This run uses the ASAP7 PDK with modified .lib files. The gates' delay, capacitance and power values were changed, so the results differ from those of the original ASAP7. The other PDK files (.lef, .gds, wire RC) are unchanged.

==> config.mk <==
export PLATFORM = asap7
export DESIGN_NAME = mem_arbiter
export DESIGN_NICKNAME = d
export VERILOG_FILES = /design/src/rtl/mem_arbiter.sv
export SDC_FILE = /design/constraint.sdc
export NUM_CORES = 1
export LEC_CHECK = 0
export BC_NLDM_LIB_FILES = /design/modified/asap7sc7p5t_AO_RVT_FF_nldm_211120.lib /design/modified/asap7sc7p5t_INVBUF_RVT_FF_nldm_220122.lib /design/modified/asap7sc7p5t_OA_RVT_FF_nldm_211120.lib /design/modified/asap7sc7p5t_SIMPLE_RVT_FF_nldm_211120.lib /design/modified/asap7sc7p5t_SEQ_RVT_FF_nldm_220123.lib
export BUFFER_PORTS_ARGS = -buffer_cell BUFx4_ASAP7_75t_R
export CAP_MARGIN = 10
export CORE_MARGIN = 1.2
export CORE_UTILIZATION = 32
export CORNER = BC
export DETAILED_ROUTE_END_ITERATION = 12
export PLACE_DENSITY = 0.95
export SYNTH_ARGS = -nofsm -noshare
export SYNTH_HDL_FRONTEND = slang
export SYNTH_SLANG_ARGS = --single-unit
==> constraint.sdc <==
# times in ps, capacitances in fF
create_clock -name CLK -period 365 [get_ports CLK]
set_input_delay 18.25 -clock CLK [delete_from_list [all_inputs] [get_ports CLK]]
set_output_delay 18.25 -clock CLK [all_outputs]
set_load 5 [all_outputs]
==> src/rtl/mem_arbiter.sv <==
// Two-master arbiter between icache/dcache and a single-ported RAM.
// The dcache wins by default, but an icache request is served after at most MAX_DSTREAK dcache completions.
module mem_arbiter #(
  parameter int MAX_DSTREAK = 4,
  parameter int CNT_W       = 3
) (
  input  logic        CLK,
  input  logic        RST,
  input  logic        iREN,
  input  logic [31:0] iaddr,
  output logic [31:0] iload,
  output logic        iwait,
  input  logic        dREN,
  input  logic        dWEN,
  input  logic [31:0] daddr,
  input  logic [31:0] dstore,
  output logic [31:0] dload,
  output logic        dwait,
  output logic        ramREN,
  output logic        ramWEN,
  output logic [31:0] ramaddr,
  output logic [31:0] ramstore,
  input  logic [31:0] ramload,
  input  logic [1:0]  ramstate
);

  typedef enum logic [1:0] {IDLE, DGRANT, IGRANT} arbState;

  localparam logic [1:0]       RAM_ACCESS = 2'd2;
  localparam logic [CNT_W-1:0] STREAK_MAX = CNT_W'(MAX_DSTREAK);

  arbState          stateReg, stateNext;
  logic [CNT_W-1:0] dstreakReg, dstreakNext;
  logic             dReq, iReq, ramAccess;

  assign dReq      = dREN | dWEN;
  assign iReq      = iREN;
  assign ramAccess = (ramstate == RAM_ACCESS);

  // Only a saturated streak with the icache waiting lets it jump the queue.
  function automatic arbState arbitrate(input logic d, input logic i,
                                        input logic [CNT_W-1:0] streak);
    if (d && !(i && streak == STREAK_MAX))
      return DGRANT;
    else if (i)
      return IGRANT;
    else
      return IDLE;
  endfunction

  always_ff @(posedge CLK or posedge RST) begin
    if (RST) begin
      stateReg   <= IDLE;
      dstreakReg <= '0;
    end else begin
      stateReg   <= stateNext;
      dstreakReg <= dstreakNext;
    end
  end

  always_comb begin
    stateNext   = stateReg;
    dstreakNext = dstreakReg;
    case (stateReg)
      IDLE: stateNext = arbitrate(dReq, iReq, dstreakReg);
      DGRANT: begin
        if (ramAccess) begin
          if (!iReq)
            dstreakNext = '0;
          else if (dstreakReg == STREAK_MAX)
            dstreakNext = STREAK_MAX;
          else
            dstreakNext = dstreakReg + CNT_W'(1);
          stateNext = arbitrate(dReq, iReq, dstreakNext);
        end else if (!dReq) begin
          stateNext = arbitrate(dReq, iReq, dstreakReg);
        end
      end
      IGRANT: begin
        if (ramAccess) begin
          dstreakNext = '0;
          stateNext   = arbitrate(dReq, iReq, '0);
        end else if (!iReq) begin
          stateNext = arbitrate(dReq, iReq, dstreakReg);
        end
      end
      default: stateNext = IDLE;
    endcase
  end

  // Outputs follow the owner's live enables so a withdrawal drops them at once.
  always_comb begin
    ramREN   = 1'b0;
    ramWEN   = 1'b0;
    ramaddr  = '0;
    ramstore = '0;
    iwait    = iReq;
    dwait    = dReq;
    case (stateReg)
      DGRANT: begin
        ramaddr  = daddr;
        ramstore = dstore;
        ramWEN   = dWEN;
        ramREN   = dREN & ~dWEN;
        dwait    = dReq & ~ramAccess;
      end
      IGRANT: begin
        ramaddr = iaddr;
        ramREN  = iREN;
        iwait   = iReq & ~ramAccess;
      end
      default: ;
    endcase
  end

  assign iload = ramload;
  assign dload = ramload;

endmodule
==> asap7_excerpts/config.mk <==
# From asap7/config.mk (excerpt)
# The design's config.mk overrides what is set with ?=.
export DONT_USE_CELLS          = *x1p*_ASAP7* *xp*_ASAP7*
export DONT_USE_CELLS          += SDF* ICG*
export IO_PLACER_H             ?= M4
export IO_PLACER_V             ?= M5
export MIN_ROUTING_LAYER       ?= M2
export MIN_CLK_ROUTING_LAYER   ?= M4
export MAX_ROUTING_LAYER       ?= M7
==> asap7_excerpts/tech.lef <==
# From asap7/lef/asap7_tech_1x_201209.lef (excerpt)
LAYER M2
  TYPE ROUTING ;
  DIRECTION HORIZONTAL ;
  WIDTH 0.018 ;
  PITCH 0.045 0.036 ;
END M2
LAYER M3
  TYPE ROUTING ;
  DIRECTION VERTICAL ;
  PITCH 0.036 ;
  WIDTH 0.018 ;
END M3
LAYER M4
  TYPE ROUTING ;
  DIRECTION HORIZONTAL ;
  PITCH 0.048 ;
  WIDTH 0.024 ;
END M4
LAYER M5
  TYPE ROUTING ;
  DIRECTION VERTICAL ;
  PITCH 0.048 ;
  WIDTH 0.024 ;
END M5
LAYER M6
  TYPE ROUTING ;
  DIRECTION HORIZONTAL ;
  PITCH 0.064 ;
  WIDTH 0.032 ;
END M6
LAYER M7
  TYPE ROUTING ;
  DIRECTION VERTICAL ;
  PITCH 0.064 ;
  WIDTH 0.032 ;
  TYPE ROUTING ;
  DIRECTION VERTICAL ;
END M7
# From asap7/lef/asap7sc7p5t_28_R_1x_220121a.lef (excerpt)
SITE asap7sc7p5t
  CLASS CORE ;
  SIZE 0.054 BY 0.270 ;
END asap7sc7p5t
==> asap7_excerpts/setRC.tcl <==
# From asap7/setRC.tcl (excerpt)
# kohm/um and fF/um, for estimates until the routed wires are extracted.
set_layer_rc -layer M2 -resistance 4.62311E-02 -capacitance 1.84542E-01
set_layer_rc -layer M3 -resistance 3.63251E-02 -capacitance 1.53955E-01
set_layer_rc -layer M4 -resistance 2.03083E-02 -capacitance 1.89434E-01
set_layer_rc -layer M5 -resistance 1.93005E-02 -capacitance 1.71593E-01
set_layer_rc -layer M6 -resistance 1.18619E-02 -capacitance 1.76146E-01
set_layer_rc -layer M7 -resistance 1.25311E-02 -capacitance 1.47030E-01
set_wire_rc -signal -resistance 3.23151E-02 -capacitance 1.73323E-01
set_wire_rc -clock -resistance 5.13971E-02 -capacitance 1.44549E-01
==> asap7_excerpts/modified/cells.lib <==
/* modified .lib: these are not the original PDK's values */
/* Excerpt of the modified library that the flow read. Cells: for some kinds of gate, the type with
   the most instances after synthesis of the first run. Some cells of the worst setup path after
   layout of the first run are included. Delay tables are given for some arcs of that path, cut to
   the rows and columns near its slews and loads. Where several tables fit an arc's edges, the
   slowest sets its delay; tables that set no delay on this path are left out. Further tables are
   examples, with their first few index points only. All files have the units and conditions of the
   first. Everything else is left out. */
/* /design/modified/asap7sc7p5t_AO_RVT_FF_nldm_211120.lib (modified) */
library (asap7sc7p5t_AO_RVT_FF_nldm_211120) {
  delay_model : table_lookup;
  capacitive_load_unit (1,ff);
  leakage_power_unit : "1pW";
  time_unit : "1ps";
  voltage_unit : "1V";
  input_threshold_pct_fall : 50;
  input_threshold_pct_rise : 50;
  nom_voltage : 0.77;
  output_threshold_pct_fall : 50;
  output_threshold_pct_rise : 50;
  slew_lower_threshold_pct_fall : 10;
  slew_lower_threshold_pct_rise : 10;
  slew_upper_threshold_pct_fall : 90;
  slew_upper_threshold_pct_rise : 90;
  lu_table_template (delay_template_7x7_x1) {
    variable_1 : input_net_transition;
    variable_2 : total_output_net_capacitance;
  }
  power_lut_template (power_template_7x7_x1) {
    variable_1 : input_transition_time;
    variable_2 : total_output_net_capacitance;
  }
  cell (AO22x2_ASAP7_75t_R) {
    area : 0.1458;
    leakage_power () {
      value : 77.6733;
    }
    pin (Y) {
      direction : output;
      function : "(A1 * A2) + (B1 * B2)";
      internal_power () {
        related_pin : "B2";
        when : "(!A1 * !A2 * B1)";
        rise_power (power_template_7x7_x1) {
          index_1 ("5, 10");
          index_2 ("1.44, 2.88");
          values ( \
            "0.17751, 0.185161", \
            "0.171895, 0.179097" \
          );
        }
      }
    }
    pin (A1) {
      direction : input;
      capacitance : 0.526888;
      rise_capacitance : 0.526888;
      fall_capacitance : 0.526559;
    }
    pin (A2) {
      direction : input;
      capacitance : 0.572648;
      rise_capacitance : 0.565806;
      fall_capacitance : 0.572648;
    }
    pin (B1) {
      direction : input;
      capacitance : 0.560631;
      rise_capacitance : 0.560631;
      fall_capacitance : 0.55369;
    }
    pin (B2) {
      direction : input;
      capacitance : 0.596865;
      rise_capacitance : 0.596865;
      fall_capacitance : 0.596832;
    }
  }
  cell (AO32x1_ASAP7_75t_R) {
    area : 0.11664;
    pin (Y) {
      direction : output;
      function : "(A1 * A2 * A3) + (B1 * B2)";
      timing () {
        related_pin : "A3";
        timing_sense : positive_unate;
        timing_type : combinational;
        when : "(A1 * A2 * B1 * !B2)";
        cell_fall (delay_template_7x7_x1) {
          index_1 ("20, 40, 80");
          index_2 ("0.72, 1.44, 2.88");
          values ( \
            "36.0615, 39.5781, 45.423", \
            "41.9939, 45.5299, 51.4791", \
            "51.3674, 55.1555, 61.2541" \
          );
        }
      }
    }
    pin (A1) {
      direction : input;
      capacitance : 0.511458;
      rise_capacitance : 0.50695;
      fall_capacitance : 0.511458;
    }
    pin (A2) {
      direction : input;
      capacitance : 0.432158;
      rise_capacitance : 0.432158;
      fall_capacitance : 0.429077;
    }
    pin (A3) {
      direction : input;
      capacitance : 0.476052;
      rise_capacitance : 0.476052;
      fall_capacitance : 0.472725;
    }
    pin (B1) {
      direction : input;
      capacitance : 0.447036;
      rise_capacitance : 0.446346;
      fall_capacitance : 0.447036;
    }
    pin (B2) {
      direction : input;
      capacitance : 0.407642;
      rise_capacitance : 0.407642;
      fall_capacitance : 0.402919;
    }
  }
}
/* /design/modified/asap7sc7p5t_INVBUF_RVT_FF_nldm_220122.lib (modified) */
library (asap7sc7p5t_INVBUF_RVT_FF_nldm_211120) {
  lu_table_template (delay_template_7x7_x1) {
    variable_1 : input_net_transition;
    variable_2 : total_output_net_capacitance;
  }
  power_lut_template (power_template_7x7_x1) {
    variable_1 : input_transition_time;
    variable_2 : total_output_net_capacitance;
  }
  cell (BUFx2_ASAP7_75t_R) {
    area : 0.0729;
    leakage_power () {
      value : 102.635;
    }
    pin (Y) {
      direction : output;
      function : "A";
      internal_power () {
        related_pin : "A";
        rise_power (power_template_7x7_x1) {
          index_1 ("5, 10");
          index_2 ("1.44, 2.88");
          values ( \
            "0.177993, 0.186115", \
            "0.172665, 0.179738" \
          );
        }
      }
    }
    pin (A) {
      direction : input;
      capacitance : 0.727073;
      rise_capacitance : 0.727073;
      fall_capacitance : 0.72665;
    }
  }
  cell (BUFx4_ASAP7_75t_R) {
    area : 0.10206;
    pin (Y) {
      direction : output;
      function : "A";
      timing () {
        related_pin : "A";
        timing_sense : positive_unate;
        timing_type : combinational;
        cell_fall (delay_template_7x7_x1) {
          index_1 ("10, 20");
          index_2 ("2.88, 5.76, 11.52");
          values ( \
            "33.5428, 37.8266, 44.8361", \
            "39.2316, 43.4903, 50.4967" \
          );
        }
      }
    }
    pin (A) {
      direction : input;
      capacitance : 0.733277;
      rise_capacitance : 0.733277;
      fall_capacitance : 0.732676;
    }
  }
  cell (INVx1_ASAP7_75t_R) {
    area : 0.04374;
    leakage_power () {
      value : 32.29;
    }
    pin (Y) {
      direction : output;
      function : "!A";
    }
    pin (A) {
      direction : input;
      capacitance : 0.779436;
      rise_capacitance : 0.779393;
      fall_capacitance : 0.779436;
    }
  }
  cell (INVx3_ASAP7_75t_R) {
    area : 0.0729;
    pin (Y) {
      direction : output;
      function : "!A";
      timing () {
        related_pin : "A";
        timing_sense : negative_unate;
        timing_type : combinational;
        cell_fall (delay_template_7x7_x1) {
          index_1 ("40, 80");
          index_2 ("23.04, 46.08");
          values ( \
            "45.6967, 70.6434", \
            "59.5244, 89.2128" \
          );
        }
      }
    }
    pin (A) {
      direction : input;
      capacitance : 2.23377;
      rise_capacitance : 2.23288;
      fall_capacitance : 2.23377;
    }
  }
}
/* /design/modified/asap7sc7p5t_OA_RVT_FF_nldm_211120.lib (modified) */
library (asap7sc7p5t_OA_RVT_FF_nldm_211120) {
  lu_table_template (delay_template_7x7_x1) {
    variable_1 : input_net_transition;
    variable_2 : total_output_net_capacitance;
  }
  cell (OA211x2_ASAP7_75t_R) {
    area : 0.11664;
    leakage_power () {
      value : 88.9947;
    }
    pin (Y) {
      direction : output;
      function : "(A1 * B * C) + (A2 * B * C)";
      timing () {
        related_pin : "A1";
        timing_sense : positive_unate;
        timing_type : combinational;
        cell_rise (delay_template_7x7_x1) {
          index_1 ("5, 10");
          index_2 ("1.44, 2.88");
          values ( \
            "18.7782, 21.5762", \
            "20.1553, 22.8605" \
          );
        }
      }
    }
    pin (A1) {
      direction : input;
      capacitance : 0.514108;
      rise_capacitance : 0.509807;
      fall_capacitance : 0.514108;
    }
    pin (A2) {
      direction : input;
      capacitance : 0.541898;
      rise_capacitance : 0.541564;
      fall_capacitance : 0.541898;
    }
    pin (B) {
      direction : input;
      capacitance : 0.415166;
      rise_capacitance : 0.415166;
      fall_capacitance : 0.408776;
    }
    pin (C) {
      direction : input;
      capacitance : 0.424898;
      rise_capacitance : 0.424898;
      fall_capacitance : 0.417185;
    }
  }
}
/* /design/modified/asap7sc7p5t_SIMPLE_RVT_FF_nldm_211120.lib (modified) */
library (asap7sc7p5t_SIMPLE_RVT_FF_nldm_250407) {
  lu_table_template (delay_template_7x7) {
    variable_1 : input_net_transition;
    variable_2 : total_output_net_capacitance;
  }
  power_lut_template (power_template_7x7) {
    variable_1 : input_transition_time;
    variable_2 : total_output_net_capacitance;
  }
  cell (AND2x4_ASAP7_75t_R) {
    area : 0.1458;
    pin (Y) {
      direction : output;
      function : "(A * B)";
      timing () {
        related_pin : "A";
        timing_sense : positive_unate;
        timing_type : combinational;
        cell_fall (delay_template_7x7) {
          index_1 ("80, 160");
          index_2 ("11.52, 23.04, 46.08");
          values ( \
            "40.8834, 48.5061, 63.0415", \
            "52.7146, 60.5086, 75.0699" \
          );
        }
      }
    }
    pin (A) {
      direction : input;
      capacitance : 1.37651;
      rise_capacitance : 1.37651;
      fall_capacitance : 1.34893;
    }
    pin (B) {
      direction : input;
      capacitance : 1.32651;
      rise_capacitance : 1.32415;
      fall_capacitance : 1.32651;
    }
  }
  cell (AND3x1_ASAP7_75t_R) {
    area : 0.08748;
    cell_leakage_power : 43.2031;
    leakage_power () {
      value : 43.2031;
    }
    pin (Y) {
      direction : output;
      function : "(A * B * C)";
      internal_power () {
        related_pin : "C";
        rise_power (power_template_7x7) {
          index_1 ("5, 10, 20");
          index_2 ("0.72, 1.44, 2.88");
          values ( \
            "0.249866, 0.256652, 0.26484", \
            "0.242498, 0.249211, 0.257425", \
            "0.235663, 0.240054, 0.247371" \
          );
        }
      }
    }
    pin (A) {
      direction : input;
      capacitance : 0.797053;
      rise_capacitance : 0.795955;
      fall_capacitance : 0.797053;
    }
    pin (B) {
      direction : input;
      capacitance : 0.747185;
      rise_capacitance : 0.747185;
      fall_capacitance : 0.733557;
    }
    pin (C) {
      direction : input;
      capacitance : 0.787409;
      rise_capacitance : 0.787409;
      fall_capacitance : 0.772843;
    }
  }
  cell (NAND2x1_ASAP7_75t_R) {
    area : 0.08748;
    cell_leakage_power : 71.5623;
    leakage_power () {
      value : 71.5623;
    }
    pin (Y) {
      direction : output;
      function : "(!A) + (!B)";
      timing () {
        related_pin : "A";
        timing_sense : negative_unate;
        timing_type : combinational;
        cell_rise (delay_template_7x7) {
          index_1 ("5, 10");
          index_2 ("0.72, 1.44, 2.88");
          values ( \
            "8.37534, 10.5378, 14.7412", \
            "10.1455, 12.3209, 16.5529" \
          );
        }
      }
    }
    pin (A) {
      direction : input;
      capacitance : 1.20846;
      rise_capacitance : 1.20846;
      fall_capacitance : 1.17075;
    }
    pin (B) {
      direction : input;
      capacitance : 1.21022;
      rise_capacitance : 1.20841;
      fall_capacitance : 1.21022;
    }
  }
  cell (OR3x1_ASAP7_75t_R) {
    area : 0.08748;
    cell_leakage_power : 46.5963;
    leakage_power () {
      value : 46.5963;
    }
    pin (Y) {
      direction : output;
      function : "(A) + (B) + (C)";
      timing () {
        related_pin : "A";
        timing_sense : positive_unate;
        timing_type : combinational;
        cell_rise (delay_template_7x7) {
          index_1 ("5, 10");
          index_2 ("0.72, 1.44, 2.88");
          values ( \
            "11.4834, 13.876, 18.3607", \
            "13.101, 15.4967, 19.99" \
          );
        }
      }
    }
    pin (A) {
      direction : input;
      capacitance : 0.601399;
      rise_capacitance : 0.601399;
      fall_capacitance : 0.60027;
    }
    pin (B) {
      direction : input;
      capacitance : 0.564132;
      rise_capacitance : 0.553343;
      fall_capacitance : 0.564132;
    }
    pin (C) {
      direction : input;
      capacitance : 0.594567;
      rise_capacitance : 0.58251;
      fall_capacitance : 0.594567;
    }
  }
  cell (TIEHIx1_ASAP7_75t_R) {
    area : 0.04374;
    cell_leakage_power : 0.968628;
    leakage_power () {
      value : 0.968628;
    }
    pin (H) {
      direction : output;
      function : "1";
    }
  }
}
/* /design/modified/asap7sc7p5t_SEQ_RVT_FF_nldm_220123.lib (modified) */
library (asap7sc7p5t_SEQ_RVT_FF_nldm_220123) {
  lu_table_template (delay_template_7x7) {
    variable_1 : input_net_transition;
    variable_2 : total_output_net_capacitance;
  }
  cell (DFFASRHQNx1_ASAP7_75t_R) {
    area : 0.37908;
    leakage_power () {
      value : 245.966;
    }
    pin (QN) {
      direction : output;
      function : "IQN";
      timing () {
        related_pin : "CLK";
        timing_sense : non_unate;
        timing_type : rising_edge;
        cell_rise (delay_template_7x7) {
          index_1 ("10, 20, 40");
          index_2 ("2.88, 5.76, 11.52");
          values ( \
            "50.7034, 60.96, 78.45", \
            "53.5736, 63.8333, 81.3167", \
            "57.7376, 67.9966, 85.4729" \
          );
        }
      }
    }
    pin (CLK) {
      direction : input;
      capacitance : 0.689318;
      rise_capacitance : 0.689318;
      fall_capacitance : 0.689052;
    }
    pin (D) {
      direction : input;
      capacitance : 0.854098;
      rise_capacitance : 0.854098;
      fall_capacitance : 0.8501;
    }
    pin (RESETN) {
      direction : input;
      capacitance : 1.09999;
      rise_capacitance : 1.09999;
      fall_capacitance : 1.09642;
    }
    pin (SETN) {
      direction : input;
      capacitance : 1.59531;
      rise_capacitance : 1.59209;
      fall_capacitance : 1.59531;
    }
    ff (IQN,IQNN) {
      clear : "!SETN";
      clocked_on : "CLK";
      next_state : "!D";
      preset : "!RESETN";
    }
  }
}
Results with the modified .lib:
# Cells and area after synthesis of the first run, for the excerpt's cell types
# cell_type n total_area_um2
set synth_cell_usage {}
lappend synth_cell_usage {BUFx2 73 5.322}
lappend synth_cell_usage {AND3x1 37 3.237}
lappend synth_cell_usage {AO22x2 29 4.228}
lappend synth_cell_usage {INVx1 9 0.394}
lappend synth_cell_usage {DFFASRHQNx1 5 1.895}
lappend synth_cell_usage {AO32x1 3 0.350}
lappend synth_cell_usage {OA211x2 3 0.350}
lappend synth_cell_usage {NAND2x1 3 0.262}
lappend synth_cell_usage {OR3x1 3 0.262}
lappend synth_cell_usage {AND2x4 1 0.146}
lappend synth_cell_usage {INVx3 1 0.073}
lappend synth_cell_usage {TIEHIx1 1 0.044}
lappend synth_cell_usage {{types not in the excerpt (12)} 29 3.149}
lappend synth_cell_usage {{all cells} 197 19.712}

# Worst setup path after layout of the first run, arc by arc
# Loads are pin plus wire capacitance. Wire resistance can move a delay away from a plain table lookup.
dict set report layout_launch {
  path_type {reg2out}
  launch_clock_arrival_ps 47.1
}
# cell_type pins edge_in_out input_wire_delay_ps in_slew_ps load_cap_fF cell_delay_ps out_arrival_ps
set layout_path_arcs {}
lappend layout_path_arcs {DFFASRHQNx1 {CLK -> QN} {rise -> rise} 0.0 17.1 5.94 63.3 110.4}
lappend layout_path_arcs {INVx3 {A -> Y} {rise -> fall} 0.6 48.6 32.36 56.3 167.3}
lappend layout_path_arcs {AND2x4 {A -> Y} {fall -> fall} 3.6 94.4 27.71 46.7 217.5}
lappend layout_path_arcs {AO32x1 {A3 -> Y} {fall -> fall} 9.1 54.9 0.78 45.8 272.4}
lappend layout_path_arcs {BUFx4 {A -> Y} {fall -> fall} 0.0 14.8 5.37 39.7 312.1}
dict set report layout_path_end {
  arrival_ps 312.7
  t_required_ps 346.8
  path_slack_ps 34.1
}

Results with the modified .lib:
==> results of run 1 <==
[layer usage]
metal  routed length (µm)  part of all wire [%]  GRT usage, %
M6                      8                   1.0         1.209
M2                    217                    27         15.37
M4                    140                    18         4.430
M7                      0                     0             0
M3                    325                    41         16.48
M5                     99                    13         5.053
[power by group through the flow]
stage | Clock, mW | Sequential (mW) | Combinational [mW]
after floorplan | 0 | 0.0245 | 0.244
after global placement | 0 | 0.0256 | 0.321
after detailed placement | 0 | 0.0261 | 0.323
after CTS | 0.0217 | 0.0258 | 0.324
after global routing | 0.0228 | 0.0266 | 0.334
final | 0.0215 | 0.0258 | 0.322
[synth_stat cells]
cell / n / area [µm²]
BUFx2: 73 / 5.322
AND3x1: 37 / 3.237
AO22x2: 29 / 4.228
INVx1: 9 / 0.3937
AO21x1: 5 / 0.4374
DFFASRHQNx1: 5 / 1.895
AND2x2: 3 / 0.2624
AO22x1: 3 / 0.3937
AO32x1: 3 / 0.3499
BUFx3: 3 / 0.2624
BUFx6f: 3 / 0.4374
NAND2x1: 3 / 0.2624
OA211x2: 3 / 0.3499
OA21x2: 3 / 0.3062
OR3x1: 3 / 0.2624
AND5x1: 2 / 0.2333
AOI21x1: 2 / 0.2333
OR2x2: 2 / 0.1750
AND2x4: 1 / 0.1458
AO211x2: 1 / 0.2333
INVx2: 1 / 0.05832
INVx3: 1 / 0.07290
OAI21x1: 1 / 0.1166
TIEHIx1: 1 / 0.04374
[registers in the layout, indices dropped and copies added, names as in the netlist]
signal	cells
dstreakReg	3
stateReg	2
[area by class of cell]
cell class                 count  area, µm²
tap                           56      1.633
multi-input combinational    101      11.23
timing repair buffer         172      17.51
tie                            5     0.2187
clock buffer                   4     0.2916
sequential                     5      1.895
inverter                      11     0.5249
fill                         307      25.49
[placed cells by master, fill, tap and decap left out, drive strengths merged]
| cell | n |
|---|---|
| OR2 | 2 |
| AND3 | 37 |
| NAND2 | 3 |
| AO21 | 5 |
| AND2 | 4 |
| OA21 | 3 |
| OR3 | 3 |
| BUF | 176 |
| OAI21 | 1 |
| INV | 11 |
| TIEHI | 5 |
| AND5 | 2 |
| AO32 | 3 |
| OA211 | 3 |
| AO22 | 32 |
| DFFASRHQN | 5 |
| AO211 | 1 |
| AOI21 | 2 |
[through the flow]
step	utilization [%]	setup WS, ps	power [mW]	hold slack, ps	cells
after floorplan	-	152.8	0.2685	15.32	201
after global placement	56.03	94.83	0.3464	36.65	349
after detailed placement	56.03	91.28	0.3495	36.65	349
after CTS	56.65	38.05	0.3714	18.37	354
after global routing	56.65	26.34	0.3828	18.30	354
final	56.65	34.08	0.3691	18.85	354
[final timing paths]
kind                               start            end  slack (ps)  cells past startpoint
max                          stateReg[0]         ramREN          34                      4
min                                 iREN  dstreakReg[1]          19                      2
max reg2reg                  stateReg[0]    stateReg[0]         117                      5
min reg2reg                dstreakReg[2]  dstreakReg[2]          79                      2
max in group asynchronous            RST  dstreakReg[1]         332                      3
min in group asynchronous            RST    stateReg[1]          19                      3
[kinds of logic after synthesis]
logic type | count (synthesis) | share of synthesized area, %
AOI/OAI and AO/OA | 50 | 33.73
and+or+nand+nor | 51 | 23.22
buffers and inverters | 90 | 33.21
DFF | 5 | 9.615
other | 1 | 0.2219
[repair_timing]
item / CTS / global route
hold buffers: 1 / 0
setup endpoints to repair: 0 / 0
setup buffers: 0 / 0
hold endpoints to repair: 5 / 0
==> reports/results.tsv, run 1 <==
stage	metric	value	unit
sta	fmax	3022	MHz
final_layout	n_diodes	0	
final_layout	NumNets Final	434	
clock_tree	post_cts resized	0	
yosys	Unique masters post-synth	24	
drt	Pre-antenna DRT Iters	3	
worst_setup_path	CP endpoint kind	output port	
clock_tree	Sink Count	5	
drt	drt drc	0	
clock_tree	worst skew pair latency	47	ps
die	core area	58.79	µm²
placement	GPL Wtd Cong	0.5663	
clock_tree	Max Buffers Root-to-Sink	2	
power	leakage power	21.14	nW
worst_setup_path	Worst setup SP type	flip-flop	
yosys	mapped cell area	19.71	µm²
final_layout	Layout area overhead	68.94	%
power	Power Dens Cells	11080	mW/mm²
sta	Setup-failing EPs final	0	
power	Comb pwr share	87.2	%
final_layout	share of cells above drive strength 1	73.83	%
die	Starting Density	33.53	%
drt	vias per std cell	6.395	
sta	setup tns final	0	ps
min_path	Worst Hold Class	in -> reg	
clock_tree	CTS tree	built	
yosys	sequential fraction of the synthesis area	9.615	%
worst_setup_path	worst-path cell chain	INVx3 -> AND2x4 -> AO32x1 -> BUFx4	
die	width of the die	10.25	µm
power	Switch Pwr	0.1999	mW
die	IO Count	267	
yosys	Synth Register Bits	5	
power	worst IR drop on VDD	0.002279	V
worst_setup_path	CP max FO	39	
yosys	synthesized instance count	197	
grt	pin count of the biggest net entering global routing	40	
die	Rows	28	
worst_setup_path	CP peak stage delay	63	ps
worst_setup_path	Largest delay share family, worst path	buffers and inverters	
sta	RSZ-0062 raised after global routing	no	
sta	Slew Limit Fails	0	
die	Die ar.	105.0	µm²
clock_tree	Clock Pin Slew Worst Setup and Hold Paths	17	ps
placement	Post-Place Cell Area	32.94	µm²
power	Power Internal	0.1692	mW
grt	global route total overflow	0	
worst_setup_path	Worst EP arrival	313	ps
drt	final wirelength	791	µm
sta	period utilization	90.66	%
sta	final hold vios	0	
clock_tree	CTS H-tree depth	1	
power	Seq pwr share	7.0	%
sta	min Tclk post-route	330.9	ps
yosys	Yosys Warn Count	1	
sta	Fin Clk Skew	2.517	ps
power	switching share of power	54.15	%
sta	Slew headroom	65.56	%
worst_setup_path	CP required	347	ps
power	clock power share	5.8	%
grt	overall routing resource usage	8.557	%
yosys	Post-Syn Area per Cell	0.1001	µm²
die	Die H	10.25	µm
grt	vias in the first global route	2135	
sta	worst slew pin tran	110.2	ps
job	max-cap violation count	0	
worst_setup_path	crit path buf inv count	2	
placement	DP Wirelength	698.8	µm
clock_tree	Clock Tree Root	BUFx2	
clock_tree	Inserted Clock Buffers	3	
worst_setup_path	Slowest-stage cell, CP	DFFASRHQNx1	
drt	DR vias	2264	
drt	Routed WL per cell	2.234	µm
placement	Port-buffer cells	170	
drt	DRT iter0 DRCs	38	
final_layout	Final Instance Area	33.30	µm²
drt	Post-DRT Antenna Nets	0	
status	status	completed	
grt	first-pass GRT wire length	1124	µm
worst_setup_path	critical path type	reg -> out	
No activity file was read; power rests on OpenSTA's default activity.
==> run 2: changes to the inputs <==
--- a/config.mk
+++ b/config.mk
@@ -9,10 +9,10 @@
 export BUFFER_PORTS_ARGS = -buffer_cell BUFx4_ASAP7_75t_R
 export CAP_MARGIN = 10
 export CORE_MARGIN = 1.2
-export CORE_UTILIZATION = 32
+export CORE_UTILIZATION = 27
 export CORNER = BC
 export DETAILED_ROUTE_END_ITERATION = 12
-export PLACE_DENSITY = 0.95
+export PLACE_DENSITY = 0.86
 export SYNTH_ARGS = -nofsm -noshare
 export SYNTH_HDL_FRONTEND = slang
 export SYNTH_SLANG_ARGS = --single-unit
==> constraint.sdc (replaced) <==
# times in ps, capacitances in fF
create_clock -name CLK -period 285 [get_ports CLK]
set_input_delay 14.25 -clock CLK [delete_from_list [all_inputs] [get_ports CLK]]
set_output_delay 14.25 -clock CLK [all_outputs]
set_load 5 [all_outputs]
Results with the modified .lib:
==> run 2 against run 1 <==
Against the previous run:
- first-iteration DRC count is 97% higher
- clock skew is 0.38 ps lower
- core utilization is 8.9 points lower
- worst setup slack worse by 30 ps
- non-clock buffer count is 3 higher
- total power is 30% higher
- clock-buffer cell count stayed put
- via count is 0.71% lower
- sequential power is 29% higher
- register-to-register slack worse by 38 ps
- cell area is 1.8% higher
- critical path type unchanged
- critical endpoint is now ramaddr[1]
- largest cell class unchanged
- largest power group unchanged
==> reports/results.tsv, run 2 (synthesis gave the netlist of run 1 again) <==
stage	metric	value	unit
final_layout	Multi-input gate area	11.34	µm²
drt	DRT iter0 DRCs	75	
final_layout	max reg flops	3	
final_layout	Layout area overhead	72.04	%
drt	drt drc	0	
final_layout	commonest non-fill, non-tap cells in the layout	BUFx4, AND3x1, AO22x2, INVx1	
drt	Pre-antenna DRT Iters	4	
worst_setup_path	reg2reg start	stateReg[0]	
final_layout	Final Instance Area	33.91	µm²
sta	Fin Clk Skew	2.142	ps
grt	pin count of the biggest net entering global routing	40	
drt	DR vias	2248	
power	Comb pwr share	87.2	%
grt	first-pass GRT wire length	1121	µm
sta	RSZ-0062 raised after global routing	no	
clock_tree	worst skew pair latency	48	ps
placement	DP Wirelength	642.7	µm
grt	overall routing resource usage	7.142	%
sta	period utilization	98.62	%
power	clock power share	5.9	%
placement	GPL Wtd Cong	0.5230	
sta	Slew Limit Fails	0	
placement	Post-Place Cell Area	33.20	µm²
sta	setup tns final	0	ps
min_path	Worst Hold Class	in -> reg	
power	Seq pwr share	7.0	%
final_layout	n_diodes	0	
job	max-cap violation count	0	
worst_setup_path	Worst EP arrival	267	ps
sta	fmax	3558	MHz
sta	min Tclk post-route	281.1	ps
clock_tree	Clock Tree Root	BUFx2	
worst_setup_path	crit path capture	ramaddr[1]	
power	switching share of power	53.84	%
sta	worst slew pin tran	110.6	ps
final_layout	NumNets Final	437	
status	status	completed	
power	Switch Pwr	0.2576	mW
final_layout	register area	1.895	µm²
clock_tree	CTS tree	built	
power	Power Internal	0.2208	mW
grt	vias in the first global route	2175	
power	leakage power	21.76	nW
drt	Routed WL per cell	2.061	µm
worst_setup_path	RR Endpoint	stateReg[0]	
sta	final hold vios	0	
drt	wire length on M3	315	µm
final_layout	register bank with the most flops	dstreakReg	
power	worst IR drop on VDD	0.002839	V
drt	vias per std cell	6.193	
drt	Post-DRT Antenna Nets	0	
placement	Port-buffer cells	170	
drt	DR WL M4	74	µm
die	Die H	10.94	µm
worst_setup_path	CP max FO	36	
final_layout	filler instances	371	
clock_tree	Sink Count	5	
power	Power Dens Cells	14110	mW/mm²
sta	Slew headroom	65.44	%
sta	Setup-failing EPs final	0	
grt	global route total overflow	0	
clock_tree	Clock Pin Slew Worst Setup and Hold Paths	17	ps
worst_setup_path	Slowest-stage cell, CP	DFFASRHQNx1	
final_layout	commonest non-fill, non-tap cell in the layout	BUFx4	
worst_setup_path	critical path type	reg -> out	
final_layout	share of cells above drive strength 1	74.09	%
worst_setup_path	Worst Setup SP	stateReg[0]	
drt	final wirelength	748	µm
drt	DRT M2 WL	239	µm
die	IO Count	267	
final_layout	Top Registers	dstreakReg (3), stateReg (2)	
worst_setup_path	CP endpoint kind	output port	
die	core area	70.96	µm²
worst_setup_path	worst-path cell chain	BUFx3 -> AND2x6 -> AO22x1 -> BUFx4	
die	width of the die	10.94	µm
worst_setup_path	CP required	271	ps
clock_tree	Max Buffers Root-to-Sink	2	
die	Die ar.	119.8	µm²
worst_setup_path	R2R setup slack	79	ps
clock_tree	CTS H-tree depth	1	
die	Rows	31	
worst_setup_path	Reg2Reg Depth	5	
worst_setup_path	Worst setup SP type	flip-flop	
die	Starting Density	27.78	%
clock_tree	Inserted Clock Buffers	3	
worst_setup_path	CP peak stage delay	64	ps
run 2: cell count changes in the layout (fill, tap and decap cells not counted):
cell	before	now
BUFx6f	0	1
AND2x6	0	2
AND2x2	3	2
AND2x4	1	0
BUFx3	1	3
run 2: metrics by stage:
stage	power [mW]	worst slack [ps]	util, %	instances	hold WS, ps
final	0.4784	3.920	47.79	363	11.85
after global routing	0.4959	0.04696	47.79	363	11.75
after CTS	0.4781	1.692	47.38	361	11.28
after detailed placement	0.4484	40.95	46.78	356	28.65
after global placement	0.4450	46.39	46.78	356	28.65
after floorplan	0.3439	76.75	-	201	11.32
run 2: how the worst min path moves through the flow:
stage,start,endpoint,cells after the start
after global placement,ramload[10],dload[10],0
after CTS,iREN,dstreakReg[1],2
after floorplan,RST,dstreakReg[0],1
after global routing,iREN,dstreakReg[1],2
after detailed placement,ramload[10],dload[10],0
final,iREN,dstreakReg[1],2
run 2: cell type report:
type,count,share of cell area [%]
sequential,5,5.589
clock buffer,4,0.8598
inverter,11,1.548
tap,62,5.331
multi-input combinational,101,33.45
timing repair buffer,175,52.58
tie,5,0.6449
run 2: critical path: cells and delay by family, from the launching register on:
family	cells	cell delay (ps)
flip-flops	1	64
AND/OR/NAND/NOR	1	27
AO/OA/AOI/OAI	1	41
buffers and inverters	2	75
run 2: timing repair:
item,in CTS,in global routing
hold buffers,1,0
endpoints found under the hold margin,5,0
cloned,0,0
pin swaps,0,2
endpoints found under the setup margin,29,32
gates resized for setup,2,3
setup buffers,0,2
run 2: metal layers:
| metal | vias to the layer above | share of wire [%] | global-route usage, % |
|---|---|---|---|
| M1 | 840 | - | - |
| M2 | 1003 | 32 | 13.46 |
| M3 | 201 | 42 | 12.78 |
| M4 | 161 | 9.9 | 2.513 |
| M5 | 43 | 15 | 6.064 |
| M6 | 0 | 1.1 | 0.9524 |
| M7 | - | 0 | 0 |
run 2: power groups by stage:
| stage | Sequential [mW] | Combinational (mW) | Clock [mW] |
|---|---|---|---|
| finish | 0.0333 | 0.417 | 0.0280 |
| global route | 0.0340 | 0.433 | 0.0293 |
| CTS | 0.0331 | 0.416 | 0.0285 |
| detailed placement | 0.0335 | 0.415 | 0 |
| global placement | 0.0332 | 0.412 | 0 |
| floorplan | 0.0313 | 0.313 | 0 |
==> run 3: changes to the inputs <==
--- a/config.mk
+++ b/config.mk
@@ -8,11 +8,13 @@
 export BC_NLDM_LIB_FILES = /design/modified/asap7sc7p5t_AO_RVT_FF_nldm_211120.lib /design/modified/asap7sc7p5t_INVBUF_RVT_FF_nldm_220122.lib /design/modified/asap7sc7p5t_OA_RVT_FF_nldm_211120.lib /design/modified/asap7sc7p5t_SIMPLE_RVT_FF_nldm_211120.lib /design/modified/asap7sc7p5t_SEQ_RVT_FF_nldm_220123.lib
 export BUFFER_PORTS_ARGS = -buffer_cell BUFx4_ASAP7_75t_R
 export CAP_MARGIN = 10
+export CELL_PAD_IN_SITES_DETAIL_PLACEMENT = 0
+export CELL_PAD_IN_SITES_GLOBAL_PLACEMENT = 1
 export CORE_MARGIN = 1.2
-export CORE_UTILIZATION = 27
+export CORE_UTILIZATION = 16
 export CORNER = BC
 export DETAILED_ROUTE_END_ITERATION = 12
-export PLACE_DENSITY = 0.86
+export PLACE_DENSITY = 0.87
 export SYNTH_ARGS = -nofsm -noshare
 export SYNTH_HDL_FRONTEND = slang
 export SYNTH_SLANG_ARGS = --single-unit
Results with the modified .lib:
==> run 3 against run 2 <==
Against the previous run:
- sequential share of layout area down 0.19 points
- final cell count is 5.8% higher
- non-clock buffer count is 2 higher
- wire length grew 5.7%
- fmax increased by 0.69%
- core utilization decreased by 18 points
- global-route usage is 2.4 points lower
- clock-buffer cell count did not move
- first-iteration DRC count is 39% lower
- critical endpoint is now ramstore[3]
- largest cell class unchanged
- largest power group unchanged
- highest routed layer unchanged
==> reports/results.tsv, run 3 (synthesis gave the netlist of run 1 again) <==
stage	metric	value	unit
worst_setup_path	reg2reg start	stateReg[0]	
worst_setup_path	R2R setup slack	83	ps
sta	Slew Limit Fails	0	
die	Die H	13.50	µm
die	Rows	40	
placement	GPL Wtd Cong	0.5114	
final_layout	commonest non-fill, non-tap cells in the layout	BUFx4, AND3x1, AO22x2, INVx1	
drt	DRT iter0 DRCs	46	
die	IO Count	267	
sta	period utilization	97.94	%
placement	Port-buffer cells	170	
sta	Setup-failing EPs final	0	
drt	Post-DRT Antenna Nets	0	
worst_setup_path	critical path type	reg -> out	
final_layout	Top Registers	dstreakReg (3), stateReg (2)	
grt	pin count of the biggest net entering global routing	40	
die	core area	119.0	µm²
worst_setup_path	Worst setup SP type	flip-flop	
placement	DP Wirelength	665.7	µm
sta	worst slew pin tran	93.29	ps
final_layout	n_diodes	0	
die	Starting Density	16.57	%
sta	RSZ-0062 raised after global routing	no	
worst_setup_path	CP endpoint kind	output port	
drt	vias per std cell	6.039	
drt	final wirelength	791	µm
die	Die ar.	182.2	µm²
placement	dpl cells	374	
drt	DR vias	2319	
power	Power Dens Cells	14210	mW/mm²
drt	Pre-antenna DRT Iters	2	
worst_setup_path	CP max FO	32	
min_path	Hold Crit Start	iREN	
min_path	WHS Path Cells	2	
final_layout	Finished Layout Cells	384	
final_layout	Layout area overhead	78.03	%
final_layout	register bank with the most flops	dstreakReg	
final_layout	max reg flops	3	
sta	Fin Clk Skew	1.344	ps
clock_tree	Clock Tree Root	BUFx4	
clock_tree	worst skew pair latency	59	ps
clock_tree	CTS H-tree depth	1	
clock_tree	Max Buffers Root-to-Sink	2	
die	width of the die	13.50	µm
clock_tree	Clock Pin Slew Worst Setup and Hold Paths	15	ps
grt	vias in the first global route	2168	
final_layout	share of cells above drive strength 1	74.67	%
clock_tree	Inserted Clock Buffers	3	
status	status	completed	
worst_setup_path	CP required	271	ps
min_path	Worst Hold Class	in -> reg	
drt	drt drc	0	
final_layout	Final Instance Area	35.09	µm²
drt	Routed WL per cell	2.060	µm
worst_setup_path	Worst Setup SP	stateReg[0]	
clock_tree	CTS tree	built	
power	leakage power	22.85	nW
clock_tree	Sink Count	5	
placement	Post-Place Cell Area	33.78	µm²
job	max-cap violation count	0	
sta	Slew headroom	70.85	%
power	worst IR drop on VDD	0.003960	V
min_path	Hold Path Sink	dstreakReg[1]	
final_layout	NumNets Final	440	
final_layout	commonest non-fill, non-tap cell in the layout	BUFx4	
grt	overall routing resource usage	4.727	%
worst_setup_path	Reg2Reg Depth	5	
grt	global route total overflow	0	
sta	min Tclk post-route	279.1	ps
grt	first-pass GRT wire length	1123	µm
worst_setup_path	RR Endpoint	stateReg[0]	
sta	fmax	3582	MHz
sta	final hold vios	0	
worst_setup_path	Worst EP arrival	265	ps
==> run 3: through the flow <==
step	setup WS (ps)	utilization (%)	power, mW	hold WS [ps]	TNS (ps)
after floorplan	76.75	-	0.3439	11.32	0
after global placement	57.27	28.39	0.4482	28.65	0
after detailed placement	55.06	28.39	0.4507	28.65	0
after CTS	-1.507	28.85	0.4897	2.758	-4.733
after global routing	0.1956	29.50	0.5169	2.730	0
final	5.858	29.50	0.4989	3.362	0
==> run 3: area by class of cell <==
class / instances / area [µm²]
clock buffer: 4 / 0.3791
sequential: 5 / 1.895
tap: 80 / 2.333
tie: 5 / 0.2187
inverter: 11 / 0.5249
timing repair buffer: 177 / 18.27
fill: 530 / 83.88
multi-input combinational: 102 / 11.47
==> run 3: worst max path at each step <==
stage	to	slack [ps]	cells past startpoint
floorplan	ramaddr[12]	77	5
global placement	ramREN	57	4
detailed placement	ramREN	55	3
CTS	ramstore[17]	-2	4
global route	ramstore[29]	0.2	4
finish	ramstore[3]	6	4
==> run 3: worst max-delay path: stages (launching register included) <==
cell	delay, ps
DFFASRHQNx1	64
INVx3	31
BUFx12f	40
AND3x1	25
BUFx4	36
==> run 3: where the power goes <==
part           switching (mW)  internal, mW
registers              0.0152        0.0192
clock network          0.0138        0.0231
logic                   0.234         0.193
==> run 3: timing repair <==
| item | in CTS | in global routing |
|---|---|---|
| cloned | 0 | 1 |
| setup endpoints to repair | 33 | 56 |
| setup buffers | 0 | 4 |
| hold endpoints to repair | 5 | 0 |
| hold buffers | 1 | 0 |
| gates resized for setup | 2 | 7 |
==> run 3: per-layer routing <==
metal / GRT usage (%) / vias up / share of wire (%) / wire length (µm)
M4: 2.297 / 173 / 12 / 96
M5: 3.601 / 35 / 15 / 122
M7: 0 / - / 0 / 0
M6: 0.7197 / 0 / 1.3 / 10
M3: 8.474 / 212 / 41 / 323
M2: 8.708 / 1052 / 30 / 237
M1: - / 847 / - / -
